==> src/rtl/univ_cnt_pkg.sv <==
// Shared definitions for the universal modulus counter.
//   MODE_*   : end-of-range behaviour selected by the mode input
//   ST_*     : one-shot state machine encoding
package univ_cnt_pkg;

  localparam logic [1:0] MODE_WRAP    = 2'd0;
  localparam logic [1:0] MODE_SAT     = 2'd1;
  localparam logic [1:0] MODE_ONESHOT = 2'd2;
  // 2'd3 is reserved and behaves as MODE_WRAP.

  typedef enum logic {
    ST_ARMED = 1'b0,
    ST_DONE  = 1'b1
  } os_state_e;

endpackage

==> src/rtl/cnt_step_unit.sv <==
// Combinational next-count calculator.
//   q        : current count
//   stp      : step magnitude (zero-extended internally)
//   limit    : terminal value, legal range is 0..limit
//   up       : 1 = count up, 0 = count down
//   mode     : end-of-range behaviour
//   next     : count after one enabled step
//   wrap     : the step wrapped around the range
//   boundary : one-shot reached its end of range
module cnt_step_unit
  import univ_cnt_pkg::*;
#(
  parameter int unsigned N = 8,
  parameter int unsigned S = 4
) (
  input  logic [N-1:0] q,
  input  logic [S-1:0] stp,
  input  logic [N-1:0] limit,
  input  logic         up,
  input  logic [1:0]   mode,
  output logic [N-1:0] next,
  output logic         wrap,
  output logic         boundary
);

  localparam int unsigned W = N + 1;

  logic [W-1:0] q_x;
  logic [W-1:0] stp_x;
  logic [W-1:0] lim_x;
  logic [W-1:0] l1;
  logic [W-1:0] sum;
  logic         is_sat;
  logic         is_oneshot;

  assign q_x        = {1'b0, q};
  assign stp_x      = W'(stp);
  assign lim_x      = {1'b0, limit};
  assign l1         = lim_x + {{N{1'b0}}, 1'b1};
  assign sum        = q_x + stp_x;
  assign is_sat     = (mode == MODE_SAT);
  assign is_oneshot = (mode == MODE_ONESHOT);

  always_comb begin
    next     = q;
    wrap     = 1'b0;
    boundary = 1'b0;
    if (q_x > lim_x) begin
      // Count left over from a load or a shrunk limit: pull back into range.
      if (up && !is_sat && !is_oneshot) begin
        next = '0;
        wrap = 1'b1;
      end else begin
        next = limit;
      end
    end else if (up) begin
      if (sum <= lim_x) begin
        next = N'(sum);
      end else if (is_sat) begin
        next = limit;
      end else if (is_oneshot) begin
        next     = limit;
        boundary = 1'b1;
      end else begin
        // Single subtract; only exact when stp <= limit + 1.
        next = N'(sum - l1);
        wrap = 1'b1;
      end
    end else begin
      if (q_x >= stp_x) begin
        next = N'(q_x - stp_x);
      end else if (is_sat) begin
        next = '0;
      end else if (is_oneshot) begin
        next     = '0;
        boundary = 1'b1;
      end else begin
        next = N'(q_x + l1 - stp_x);
        wrap = 1'b1;
      end
    end
  end

endmodule

==> src/rtl/univ_mod_counter.sv <==
// Up/down counter with runtime modulus, variable step and wrap/saturate/one-shot end modes.
//   clk, rst      : rising-edge clock, asynchronous active-high reset
//   syn_clr, load : synchronous clear / load of d (both re-arm the one-shot)
//   en, up, step  : count enable, direction, increment (0 holds)
//   limit, mode   : terminal value and end-of-range behaviour
//   cmp           : compare value for match_tick
//   q             : registered count
//   max_tick      : q == limit (combinational)
//   min_tick      : q == 0 (combinational)
//   wrap_tick     : registered pulse aligned with a wrapped q
//   match_tick    : registered pulse aligned with q newly equal to cmp
//   done          : one-shot finished
module univ_mod_counter
  import univ_cnt_pkg::*;
#(
  parameter int unsigned N = 8,
  parameter int unsigned S = 4
) (
  input  logic         clk,
  input  logic         rst,
  input  logic         syn_clr,
  input  logic         load,
  input  logic [N-1:0] d,
  input  logic         en,
  input  logic         up,
  input  logic [S-1:0] step,
  input  logic [N-1:0] limit,
  input  logic [1:0]   mode,
  input  logic [N-1:0] cmp,
  output logic [N-1:0] q,
  output logic         max_tick,
  output logic         min_tick,
  output logic         wrap_tick,
  output logic         match_tick,
  output logic         done
);

  os_state_e    state_q, state_d;
  logic [N-1:0] q_d;
  logic         wrap_d;
  logic         match_d;
  logic         go;
  logic [N-1:0] nxt;
  logic         nxt_wrap;
  logic         nxt_boundary;

  cnt_step_unit #(
    .N (N),
    .S (S)
  ) u_step (
    .q        (q),
    .stp      (step),
    .limit    (limit),
    .up       (up),
    .mode     (mode),
    .next     (nxt),
    .wrap     (nxt_wrap),
    .boundary (nxt_boundary)
  );

  assign go = en && (step != '0) && (state_q == ST_ARMED);

  always_comb begin
    q_d     = q;
    state_d = state_q;
    wrap_d  = 1'b0;
    match_d = 1'b0;
    if (syn_clr) begin
      q_d     = '0;
      state_d = ST_ARMED;
      match_d = (cmp == '0);
    end else if (load) begin
      q_d     = d;
      state_d = ST_ARMED;
      match_d = (d == cmp);
    end else begin
      // Leaving one-shot mode releases a finished counter.
      if ((state_q == ST_DONE) && (mode != MODE_ONESHOT)) begin
        state_d = ST_ARMED;
      end
      if (go) begin
        q_d     = nxt;
        wrap_d  = nxt_wrap;
        // A count that lands on its own value is not a new match.
        match_d = (nxt == cmp) && (nxt != q);
        if (nxt_boundary) begin
          state_d = ST_DONE;
        end
      end
    end
  end

  always_ff @(posedge clk or posedge rst) begin
    if (rst) begin
      q          <= '0;
      state_q    <= ST_ARMED;
      wrap_tick  <= 1'b0;
      match_tick <= 1'b0;
    end else begin
      q          <= q_d;
      state_q    <= state_d;
      wrap_tick  <= wrap_d;
      match_tick <= match_d;
    end
  end

  assign done     = (state_q == ST_DONE);
  assign max_tick = (q == limit);
  assign min_tick = (q == '0);

endmodule

==> config.mk <==
export PLATFORM = asap7
export DESIGN_NAME = univ_mod_counter
export DESIGN_NICKNAME = d
export VERILOG_FILES = /design/src/rtl/univ_cnt_pkg.sv /design/src/rtl/cnt_step_unit.sv /design/src/rtl/univ_mod_counter.sv
export SDC_FILE = /design/constraint.sdc
export NUM_CORES = 1
export LEC_CHECK = 0
export BUFFER_PORTS_ARGS = -buffer_cell BUFx2_ASAP7_75t_R
export CORE_MARGIN = 1
export CORE_UTILIZATION = 42
export CORNER = BC
export CTS_BUF_LIST = BUFx8_ASAP7_75t_R BUFx16f_ASAP7_75t_R
export DETAILED_ROUTE_END_ITERATION = 6
export PLACE_DENSITY = 0.74
export SYNTH_ARGS = -nofsm -noshare
export SYNTH_HDL_FRONTEND = slang
export SYNTH_SLANG_ARGS = --single-unit
==> constraint.sdc <==
# times in ps, capacitances in fF
create_clock -name clk -period 699 [get_ports clk]
set_input_delay 104.85 -clock clk [delete_from_list [all_inputs] [get_ports clk]]
set_output_delay 104.85 -clock clk [all_outputs]
set_load 5 [all_outputs]
Word level (Yosys, flattened, before mapping) --
Cells that the tools add are included.
Operators by class: multiplexer cells 36, divide/modulo/power cells 0, order comparisons 3, bitwise operators 1, eq/ne operators 7, shift-type cells 0, multiply operators 0, reductions and logical operators 12, add/subtract/negate cells 6
Operators with widths (number):
- 8-bit 2-to-1 mux | 12
- 8-bit == test | 3
- 1-bit 2-to-1 mux | 24
- 8-bit logical NOT | 2
- 8-bit by 4-bit subtractor with 8-bit output | 2
- 8-bit by 4-bit adder with 9-bit output | 1
- 9-bit by 8-bit <= comparator with 1-bit output | 1
- 8-bit by 1-bit adder with 8-bit output (second input constant) | 1
- 8-bit adder | 1
- 8-bit by 4-bit >= comparator with 1-bit output | 1
- 8-bit greater-than comparator | 1
- 8-bit != test | 1
- 8-bit subtractor | 1
- 1-bit logical AND | 6
- 4-bit nonzero test | 1
- 3-bit nonzero test | 1
- 2-bit by 1-bit == test with 1-bit output (second input constant) | 1
- 2-bit == test (second input constant) | 1
- 1-bit logical NOT | 2
- 2-bit != test (second input constant) | 1
- 1-bit inverter | 1
Storage, ports and cells: memories kept 0, RAM bits 0, latch bits 0, bits in read-only memories 0, bits in registers 11, output and inout port bits 13

Logic depth before layout (Yosys ltp) --
Gate-level depths: netlist of run 1.
word-level depth 13, mapped depth 21, gate-level depth less buffers 20

Modules after synthesis --
From an unflattened synthesis of run 1, not the netlist that was laid out.
Second synthesis, totals: cells, all modules 442, area, all modules 51.949 µm²
By module, submodules not included:
- cnt_step_unit | instances 1, area an instance 35.502 µm², cells each 321
- univ_mod_counter | instances 1, area an instance 16.446 µm², cells each 121

Worst setup path before layout of run 1 --
OpenSTA, ideal clock, no wires.
path kind input-to-reg, from input step[0], to register match_tick, path slack 111.8 ps, buffers on the path 1, required time 683.6 ps, data arrival time 571.8 ps, cell stages on the path 19, cell sequence BUFx2 AND2x2 FAx1 FAx1 INVx1 FAx1 FAx1 INVx1 FAx1 XNOR2x2 XNOR2x2 AND2x2 XOR2x2 AND3x1 OA31x2 XOR2x2 OR5x1 OR5x1 AOI221x1
On the way: longest elaborated chain between the ends 12
Ends and longest elaborated chain:
- from (decl) | line univ_mod_counter.sv:26 | input logic [S-1:0] step,
- 8-bit by 4-bit adder with 9-bit output | line cnt_step_unit.sv:40 | assign sum = q_x + stp_x;
- 8-bit subtractor | line cnt_step_unit.sv:66 | next = N'(sum - l1);
- 8-bit 2-to-1 mux | line cnt_step_unit.sv:61 | end else if (is_oneshot) begin
- 8-bit 2-to-1 mux | line cnt_step_unit.sv:59 | end else if (is_sat) begin
- 8-bit 2-to-1 mux | line cnt_step_unit.sv:57 | if (sum <= lim_x) begin
- 8-bit 2-to-1 mux | line cnt_step_unit.sv:56 | end else if (up) begin
- 8-bit 2-to-1 mux | line cnt_step_unit.sv:48 | if (q_x > lim_x) begin
- 8-bit == test / 8-bit != test (equally long branches) | line univ_mod_counter.sv:85 | match_d = (nxt == cmp) && (nxt != q);
- 1-bit logical AND | line univ_mod_counter.sv:85
- 1-bit 2-to-1 mux * | line univ_mod_counter.sv:81 | if (go) begin
- 1-bit 2-to-1 mux * | line univ_mod_counter.sv:72 | end else if (load) begin
- 1-bit 2-to-1 mux * | line univ_mod_counter.sv:68 | if (syn_clr) begin
- named net match_d | line univ_mod_counter.sv:41 | logic match_d;
- to (signal assigned) | line univ_mod_counter.sv:103 | match_tick <= match_d;
- to (decl) | line univ_mod_counter.sv:34 | output logic match_tick,
Mark *: on every way through the listed nets, which the timed path passes. The rest lies on a longest branch. A chain may end at the register's enable or synchronous reset.

Worst setup path in the final report of run 1 --
from register q[0], to register match_tick
On the way: longest elaborated chain between the ends 12
Ends and longest elaborated chain:
- from (decl) | line univ_mod_counter.sv:30 | output logic [N-1:0] q,
- from (signal assigned) | line univ_mod_counter.sv:100 | q <= q_d;
- 8-bit adder / 8-bit by 4-bit adder with 9-bit output (equally long branches) | line cnt_step_unit.sv:78, cnt_step_unit.sv:40
- 8-bit by 4-bit subtractor with 8-bit output / 8-bit subtractor (equally long branches) | line cnt_step_unit.sv:78, cnt_step_unit.sv:66
- 8-bit 2-to-1 mux, on equally long branches | line cnt_step_unit.sv:74, cnt_step_unit.sv:61
- 8-bit 2-to-1 mux, on equally long branches | line cnt_step_unit.sv:72, cnt_step_unit.sv:59
- 8-bit 2-to-1 mux, on equally long branches | line cnt_step_unit.sv:70, cnt_step_unit.sv:57
- 8-bit 2-to-1 mux | line cnt_step_unit.sv:56
- 8-bit 2-to-1 mux | line cnt_step_unit.sv:48
- 8-bit == test / 8-bit != test (equally long branches) | line univ_mod_counter.sv:85
- 1-bit logical AND * | line univ_mod_counter.sv:85
- 1-bit 2-to-1 mux * | line univ_mod_counter.sv:81
- 1-bit 2-to-1 mux * | line univ_mod_counter.sv:72
- 1-bit 2-to-1 mux * | line univ_mod_counter.sv:68
- named net match_d | line univ_mod_counter.sv:41
Marks and branches as above.

==> flow_summary.yaml, run 1 <==
global_route:
  grt_pass1_vias: 3832
  grt_pass1_wl_um: 1900
  grt_overflow_total: 0
  globalRouteTotalUtil_pct: 8.81
  grt_max_degree: 19
cts:
  clk_path_buf_depth: 2
  cts_max_level: 1
  cts-resized-gates: 0
  post-cts-setup-buffers: 0
  root_buffer: "BUFx8"
  cts_made_buffers: 3
  clk_latency_ps: 32
  clk_pin_slew_ps: 9
  clkSinkCount: 11
  cts_tree: "built"
  cts_hold_buf: 0
route:
  m4WireLength_um: 116
  post-route-drc-count: 0
  wl_m2_um: 449
  vias: 4081
  drt_iter0_markers: 96
  routed_wirelength_um: 1200
  viasPerCell: 7.49
  dr.pass1.iters: 4
  m3_length_um: 598
  wl_per_cell_um: 2.20
  ant_nets: 0
flow_run:
  maxCapViolCount: 0
worst_setup_path:
  r2r_setup_slack_ps: 109
  crit_type: "reg2reg"
  regToRegStartpoint: "q[0]"
  path_max_fanout: 10
  end_kind: "flop"
  startpoint_type: "flop"
  crit_arrival_ps: 608
  r2r-end: "match_tick"
  r2r_cells: 19
  crit_required_ps: 717
timing:
  setup_tns_ps: 0
  setup_viol: 0
  max-slew-margin-rel_pct: 70.2
  skew_ps: 0.941
  hold_viol_final: 0
  tightest_slew_ps: 95.3
  rsz0062_at_grt: "false"
  finalCritPeriodShare_pct: 84.3
  fmax_mhz: 1700
  period_minus_slack_ps: 590
  drv_slew: 0
  worst_slack_ps: 109
floorplanning:
  rows: 39
  core-area_um2: 114
  fp.dieW_um: 12.9
  dieArea_um2: 165
  io-pin-count: 49
  die_h_um: 12.9
  initial_utilization_pct: 43.5
finish:
  antenna-diode-count: 0
  final_nets: 520
  fill_cells: 617
  drive_gt1_share_pct: 46.5
  syn2layout_area_growth_pct: 9.87
  multi_input_area_um2: 41.1
  layout.area.seq_um2: 4.17
  post-route-util_pct: 47.8
synthesis:
  yosysWarnings: 1
  seq_area_frac_synth_pct: 8.42
  syn-cell-area_um2: 49.5
  synth-async-reset-ratio_pct: 100
  syn_area_per_cell_um2: 0.116
  synth_top_area_cell: "XNOR2x2"
  yosys_register_bits: 11
  ys_types: 45
  synth.area.top_cells: "XNOR2x2, DFFASRHQNx1, AO21x1, FAx1, XOR2x2"
  synth_top_area_share_pct: 13.9
  synth_cells: 428
  synthFlopType: "DFFASRHQNx1"
min_path:
  holdCritPathClass: "reg2reg"
  holdPathEnd: "done"
  min_from: "done"
  min_path_cells: 3
power_and_ir_drop:
  powerDensity_nw_per_um2: 4970
  cellLeakagePower_uw: 0.0355
  power_uw: 271
  vdd_ir_drop_max_mv: 1.58
outcome:
  status: "complete, no violations"
place:
  dp_hpwl_um: 985
  numPortBuffers: 48
  place_ws_ps: 86.8
  gp_congestion: 0.620
==> cell usage after synthesis, types with 2 or more instances <==
master and count:
AND2x2 22, AND3x1 24, AND4x1 7, AND4x2 2, AND5x1 2, AO21x1 43
AO21x2 3, AO221x1 4, AO22x1 2, AOI211x1 6, AOI21x1 5, AOI221x1 2
BUFx2 18, BUFx3 2, BUFx6f 2, DFFASRHQNx1 11, FAx1 16, INVx1 41
INVx2 5, MAJx2 11, NAND2x1 24, NAND3x1 2, NOR2x1 11, OA211x2 21
OA21x2 24, OA22x2 3, OAI21x1 11, OAI22x1 2, OR2x2 8, OR3x1 11
OR4x1 7, OR5x1 3, XNOR2x1 2, XNOR2x2 43, XOR2x2 18
==> layer usage <==
metal / up-vias / track usage (%) / part of all wire (%)
M5: 0 / 1.32 / 2.9
M3: 257 / 18.5 / 50
M7: - / 0 / 0
M4: 40 / 1.88 / 9.7
M2: 2260 / 20.8 / 37
M6: 0 / 0 / 0
M1: 1524 / - / -
==> layout make-up <==
cell class	instances	share of cell area [%]
clock buffers	3	0.965
clock inverters	1	0.0804
inverters	48	4.16
multi-input cells	345	75.6
flip-flops and latches	11	7.67
well taps	78	4.18
tie cells	11	0.885
repair buffers	48	6.43
==> worst max path at each step <==
stage | from | depth (start not counted) | endpoint
finish | q[0] | 19 | match_tick
global route | q[0] | 19 | match_tick
CTS | q[0] | 19 | match_tick
detailed placement | step[0] | 19 | match_tick
global placement | step[0] | 19 | match_tick
floorplan | step[0] | 19 | match_tick
==> where the power goes <==
group / internal [uW] / switching, uW
Combinational: 115 / 101
Clock: 19.7 / 8.89
Sequential: 18.5 / 6.96
Total: 153 / 117
==> cells by family after synthesis <==
family | synth area share, %
AND/OR/NAND/NOR | 23.5
buffers and inverters | 8.39
AO/OA/AOI/OAI | 29.6
adder cells (fa/ha/maj) | 9.51
XOR/XNOR | 20.5
flip-flops | 8.42
other | 0.0884
==> cells in the final DEF, fill, tap and decap left out, drive strengths merged, types with 16 or more instances in the layout <==
master  count
AND2       22
BUF        51
INV        49
AND3       24
FA         16
NAND2      25
OA211      21
XOR2       18
OA21       24
XNOR2      45
AO21       46
==> worst max-delay path: stages (launching register included) <==
cell	delay, ps
DFFASRHQNx1	68
INVx1	26
AND2x2	24
FAx1	31
FAx1	82
INVx1	26
FAx1	27
FAx1	23
INVx1	16
FAx1	21
XNOR2x2	30
XNOR2x2	20
AND2x2	15
XOR2x2	23
AND3x1	18
OA31x2	25
XOR2x2	20
OR5x1	31
OR5x1	32
AOI221x1	12
==> per-stage QoR <==
stage / cell area (um^2) / hold WS (ps) / cells
final: 54.4 / 66.9 / 545
after CTS: 54.4 / 66.8 / 545
after global routing: 54.4 / 70.9 / 545
after global placement: 53.8 / 66.1 / 541
after floorplan: 49.9 / 76.1 / 438
after detailed placement: 53.8 / 66.3 / 541
==> flip-flops by register name, summed over array words and instances, names as in the netlist <==
| name | count |
|---|---|
| q | 8 |
| done | 1 |
| match_tick | 1 |
| wrap_tick | 1 |
Note: power is estimated with default switching activity, not from simulation.
==> run 2, diff against run 1 <==
==> constraint.sdc (replaced) <==
# times in ps, capacitances in fF
create_clock -name clk -period 568 [get_ports clk]
set_input_delay 85.2 -clock clk [delete_from_list [all_inputs] [get_ports clk]]
set_output_delay 85.2 -clock clk [all_outputs]
set_load 5 [all_outputs]
==> flow_summary.yaml, run 2 (synthesis results as in run 1) <==
outcome:
  status: "complete, no violations"
route:
  vias: 4130
  wl_per_cell_um: 2.17
  post-route-drc-count: 0
  routed_wirelength_um: 1200
  ant_nets: 0
  drt_iter0_markers: 130
  viasPerCell: 7.50
  dr.pass1.iters: 3
timing:
  finalCritPeriodShare_pct: 92.2
  fmax_mhz: 1910
  hold_viol_final: 0
  worst_slack_ps: 44.1
  max-slew-margin-rel_pct: 70.1
  setup_tns_ps: 0
  tightest_slew_ps: 95.5
  skew_ps: 0.785
  timing.hold.ws_ps: 66.6
  period_minus_slack_ps: 524
  rsz0062_at_grt: "false"
  setup_viol: 0
  drv_slew: 0
finish:
  fill_cells: 622
  final_common_cell: "BUFx2"
  mostFrequentLayoutCells: "BUFx2, XNOR2x2, AO21x1"
  final_nets: 526
  largest_register_ffs: 8
  antenna-diode-count: 0
  top_register: "q"
  stdcell_count: 551
  syn2layout_area_growth_pct: 10.9
  drive_gt1_share_pct: 47.1
floorplanning:
  initial_utilization_pct: 43.5
  fp.dieW_um: 12.9
  core-area_um2: 114
  rows: 39
  die_h_um: 12.9
  dieArea_um2: 165
  io-pin-count: 49
place:
  gp_congestion: 0.598
  post-place-cells: 547
  numPortBuffers: 48
  dp_hpwl_um: 996
  place_ws_ps: 16.5
worst_setup_path:
  crit_required_ps: 586
  crit_type: "reg2reg"
  critPathTopFamily: "adder cells"
  crit_arrival_ps: 542
  startpoint_type: "flop"
  path_cells: "INVx1, FAx1, INVx1, FAx1, FAx1, FAx1, INVx1, FAx1, XNOR2x2, XNOR2x2, AND2x2, XOR2x2, AND3x1, OA31x2, XOR2x2, OR5x1, OR5x1, AOI221x1"
  critPathSlowestCell: "FAx1"
  crit_top_cell: "FAx1"
  path_max_fanout: 5
  cp_num_buf_inv: 3
  end_kind: "flop"
  slowest_delay_ps: 71
global_route:
  busiest_layer: "M2"
  grt_pass1_wl_um: 1870
  gr-usage-m3_pct: 18.2
  grt_pass1_vias: 3823
  grt_max_degree: 19
  m2_usage_pct: 20.0
  globalRouteTotalUtil_pct: 8.65
  m4_usage_pct: 2.01
  grt_overflow_total: 0
cts:
  root_buffer: "BUFx8"
  clk_pin_slew_ps: 9
  cts-resized-gates: 0
  cts_tree: "built"
  cts_max_level: 1
  cts_hold_buf: 0
  clk_path_buf_depth: 2
  clk_latency_ps: 33
  clkSinkCount: 11
  post-cts-setup-buffers: 0
  cts_made_buffers: 3
power_and_ir_drop:
  vdd_ir_drop_max_mv: 2.18
  powerDensity_nw_per_um2: 6090
  cellLeakagePower_uw: 0.0360
flow_run:
  maxCapViolCount: 0
min_path:
  holdCritPathClass: "in2async"
[run 2: cell types whose count changed in the layout (fill, tap and decap cells not counted)]
cell,delta
BUFx3,+6
[run 2: worst paths after layout]
kind	startpoint	endpoint	slack, ps	cells after the start
max in group asynchronous	rst	q[1]	488	2
hold / removal	rst	q[7]	67	2
setup reg to reg	q[1]	match_tick	44	18
min in group clk	mode[1]	done	67	2
hold reg to reg	done	done	68	3
setup / recovery	q[1]	match_tick	44	18
[run 2: power by group]
part           leakage [uW]  switching [uW]  internal, uW  total, uW
logic                0.0344             128           144        271
registers           0.00119            5.22          22.8       28.0
clock network      0.000473            10.8          24.2       35.0
[run 2: metrics by stage]
step	util (%)	total power [uW]	cell area, um^2
after floorplan	-	268	49.9
after global placement	47.8	296	54.3
after detailed placement	47.8	298	54.3
after CTS	48.3	334	54.9
after global routing	48.3	345	54.9
final	48.3	334	54.9
[run 2: layer usage]
metal  wire length, um  vias to the layer above
M1                   -                     1534
M2                 418                     2248
M3                 601                      308
M4                 140                       40
M5                  37                        0
M6                   0                        0
M7                   0                        -
[run 2: final cells by class]
class,instances,area (um^2),area share (%)
Clock inverter,1,0.0437,0.0797
Tap cell,78,2.27,4.14
Timing Repair Buffer,54,4.02,7.33
Clock buffer,3,0.525,0.956
Tie cell,11,0.481,0.876
Multi-Input combinational cell,345,41.1,74.9
Sequential cell,11,4.17,7.59
Inverter,48,2.26,4.12
[run 2: worst register-to-register path: stages, from the launching register on]
cell	delay [ps]
DFFASRHQNx1	42
INVx1	28
FAx1	72
INVx1	24
FAx1	29
FAx1	29
FAx1	23
INVx1	15
FAx1	20
XNOR2x2	29
XNOR2x2	20
AND2x2	14
XOR2x2	24
AND3x1	19
OA31x2	25
XOR2x2	21
OR5x1	31
OR5x1	32
AOI221x1	12
==> run 3, diff against run 2 <==
--- a/config.mk
+++ b/config.mk
@@ -5,13 +5,14 @@
 export SDC_FILE = /design/constraint.sdc
 export NUM_CORES = 1
 export LEC_CHECK = 0
+export ABC_AREA = 1
 export BUFFER_PORTS_ARGS = -buffer_cell BUFx2_ASAP7_75t_R
 export CORE_MARGIN = 1
 export CORE_UTILIZATION = 42
 export CORNER = BC
 export CTS_BUF_LIST = BUFx8_ASAP7_75t_R BUFx16f_ASAP7_75t_R
 export DETAILED_ROUTE_END_ITERATION = 6
-export PLACE_DENSITY = 0.74
+export PLACE_DENSITY = 0.73
 export SYNTH_ARGS = -nofsm -noshare
 export SYNTH_HDL_FRONTEND = slang
 export SYNTH_SLANG_ARGS = --single-unit
==> flow_summary.yaml, run 3 <==
outcome:
  status: "complete, no violations"
floorplanning:
  fp.dieW_um: 13.8
  die_h_um: 13.8
  core-area_um2: 137
  initial_utilization_pct: 43.0
  dieArea_um2: 191
  io-pin-count: 49
  rows: 43
worst_setup_path:
  crit_arrival_ps: 540
  path_max_fanout: 6
  cp_num_buf_inv: 3
  end_kind: "flop"
  critPathTopFamily: "adder cells"
  crit_top_cell: "FAx1"
  slowest_delay_ps: 84
  startpoint_type: "flop"
  crit_start: "q[1]"
  critPathSlowestCell: "FAx1"
  crit_required_ps: 587
  crit_type: "reg2reg"
  regToRegStartpoint: "q[1]"
  path_cells: "INVx1, FAx1, INVx1, FAx1, FAx1, FAx1, INVx1, FAx1, XOR2x2, OA21x2, AOI21x1, AOI21x1, NOR2x1, XOR2x2, NAND2x1, NOR2x1, NAND2x1, AOI21x1, OAI21x1"
timing:
  max-slew-margin-rel_pct: 68.7
  skew_ps: 0.878
  setup_tns_ps: 0
  setup_viol: 0
  rsz0062_at_grt: "false"
  period_minus_slack_ps: 521
  drv_slew: 0
  finalCritPeriodShare_pct: 91.7
  tightest_slew_ps: 100
  hold_viol_final: 0
  fmax_mhz: 1920
synthesis:
  synth_top_area_cell: "NAND2x1"
  synth.area.top_cells: "NAND2x1, AOI21x1, OAI21x1, NOR2x1, XOR2x2"
  synth.most_common_cell: "INVx1"
  syn-cell-area_um2: 58.8
  synthFlopType: "DFFASRHQNx1"
  synth_cells: 547
  synth_top_area_share_pct: 11.6
  seq_area_frac_synth_pct: 7.09
  synthTopCellsByCount: "INVx1, NAND2x1, NOR2x1"
  yosys_register_bits: 11
  yosysWarnings: 1
  ys_types: 40
  synth-async-reset-ratio_pct: 100
  syn_area_per_cell_um2: 0.108
place:
  numPortBuffers: 48
  gp_congestion: 0.601
  dp_hpwl_um: 1190
global_route:
  globalRouteTotalUtil_pct: 8.91
  grt_max_degree: 18
  grt_pass1_wl_um: 2250
  grt_overflow_total: 0
  grt_pass1_vias: 4630
finish:
  top_register: "q"
  final_nets: 646
  mostFrequentLayoutCells: "INVx1, NAND2x1, NOR2x1"
  antenna-diode-count: 0
  drive_gt1_share_pct: 27.5
  fill_cells: 727
  syn2layout_area_growth_pct: 9.37
  largest_register_ffs: 8
  layout.area.seq_um2: 4.17
  multi_input_area_um2: 48.7
  final_common_cell: "INVx1"
cts:
  clk_latency_ps: 33
  cts_tree: "built"
  cts_max_level: 1
  clk_path_buf_depth: 2
  clk_pin_slew_ps: 9
  cts_made_buffers: 3
  cts_hold_buf: 0
  post-cts-setup-buffers: 0
  cts-resized-gates: 0
  root_buffer: "BUFx8"
  clkSinkCount: 11
route:
  dr.pass1.iters: 4
  post-route-drc-count: 0
  vias: 4879
  viasPerCell: 7.19
  wl_per_cell_um: 2.07
  drt_iter0_markers: 93
  routed_wirelength_um: 1410
  ant_nets: 0
power_and_ir_drop:
  vdd_ir_drop_max_mv: 2.79
  powerDensity_nw_per_um2: 7700
  cellLeakagePower_uw: 0.0388
  power_uw: 496
min_path:
  holdCritPathClass: "reg2reg"
  min_from: "q[5]"
flow_run:
  maxCapViolCount: 0
[run 3: final timing paths]
kind | to | slack [ps] | cells after the start
max in group asynchronous | q[5] | 485 | 2
worst min-delay path | q[5] | 59 | 2
worst max-delay path | match_tick | 47 | 19
min in group asynchronous | wrap_tick | 70 | 2
worst max register to register | match_tick | 47 | 19
worst min register to register | q[5] | 59 | 2
[run 3: layer usage]
| metal | up-vias | GRT usage [%] | wire (um) |
|---|---|---|---|
| M1 | 1831 | - | - |
| M2 | 2667 | 20.5 | 519 |
| M3 | 338 | 18.9 | 706 |
| M4 | 43 | 1.96 | 140 |
| M5 | 0 | 1.42 | 39 |
| M6 | 0 | 0 | 0 |
| M7 | - | 0 | 0 |
[run 3: cell families (layout without fill, tap and decap cells)]
family	count (synthesis)	after routing	synth area share [%]
AND/OR/NAND/NOR	213	213	36.2
AO/OA/AOI/OAI	157	157	30.2
other	1	11	0.0743
flip-flops	11	11	7.09
XOR/XNOR	37	37	10.1
buffers and inverters	109	145	10.1
adder cells (fa/ha/maj)	19	19	6.22
[run 3: worst reg2reg max path: stages (launching register included)]
cell         delay (ps)
DFFASRHQNx1          58
INVx1                39
FAx1                 85
INVx1                32
FAx1                 33
FAx1                 33
FAx1                 25
INVx1                18
FAx1                 22
XOR2x2               30
OA21x2               17
AOI21x1               9
AOI21x1              16
NOR2x1               16
XOR2x2               24
NAND2x1               9
NOR2x1               10
NAND2x1              12
AOI21x1              10
OAI21x1               9
[run 3: per-stage QoR]
| stage | instances | utilization [%] | area, um^2 | setup WS [ps] | hold WS, ps |
|---|---|---|---|---|---|
| CTS | 679 | 47.1 | 64.3 | 50.9 | 59.3 |
| global placement | 675 | 46.7 | 63.8 | 35.2 | 59.6 |
| global route | 679 | 47.1 | 64.3 | 27.1 | 62.7 |
| detailed placement | 675 | 46.7 | 63.8 | 26.9 | 58.9 |
| finish | 679 | 47.1 | 64.3 | 47.3 | 59.1 |
| floorplan | 557 | - | 59.3 | 49.6 | 54.1 |
[run 3: area by class of cell]
cell class | count | share of cell area [%]
multi-input combinational | 426 | 75.6
clock buffer | 3 | 0.816
sequential | 11 | 6.48
timing repair buffer | 52 | 5.98
tap | 86 | 3.90
clock inverter | 1 | 0.0680
inverter | 89 | 6.39
tie | 11 | 0.748
[run 3: power by group]
group | internal [uW] | switching, uW
Combinational | 171 | 255
Sequential | 25.2 | 8.39
Clock | 24.2 | 11.5
Total | 220 | 275
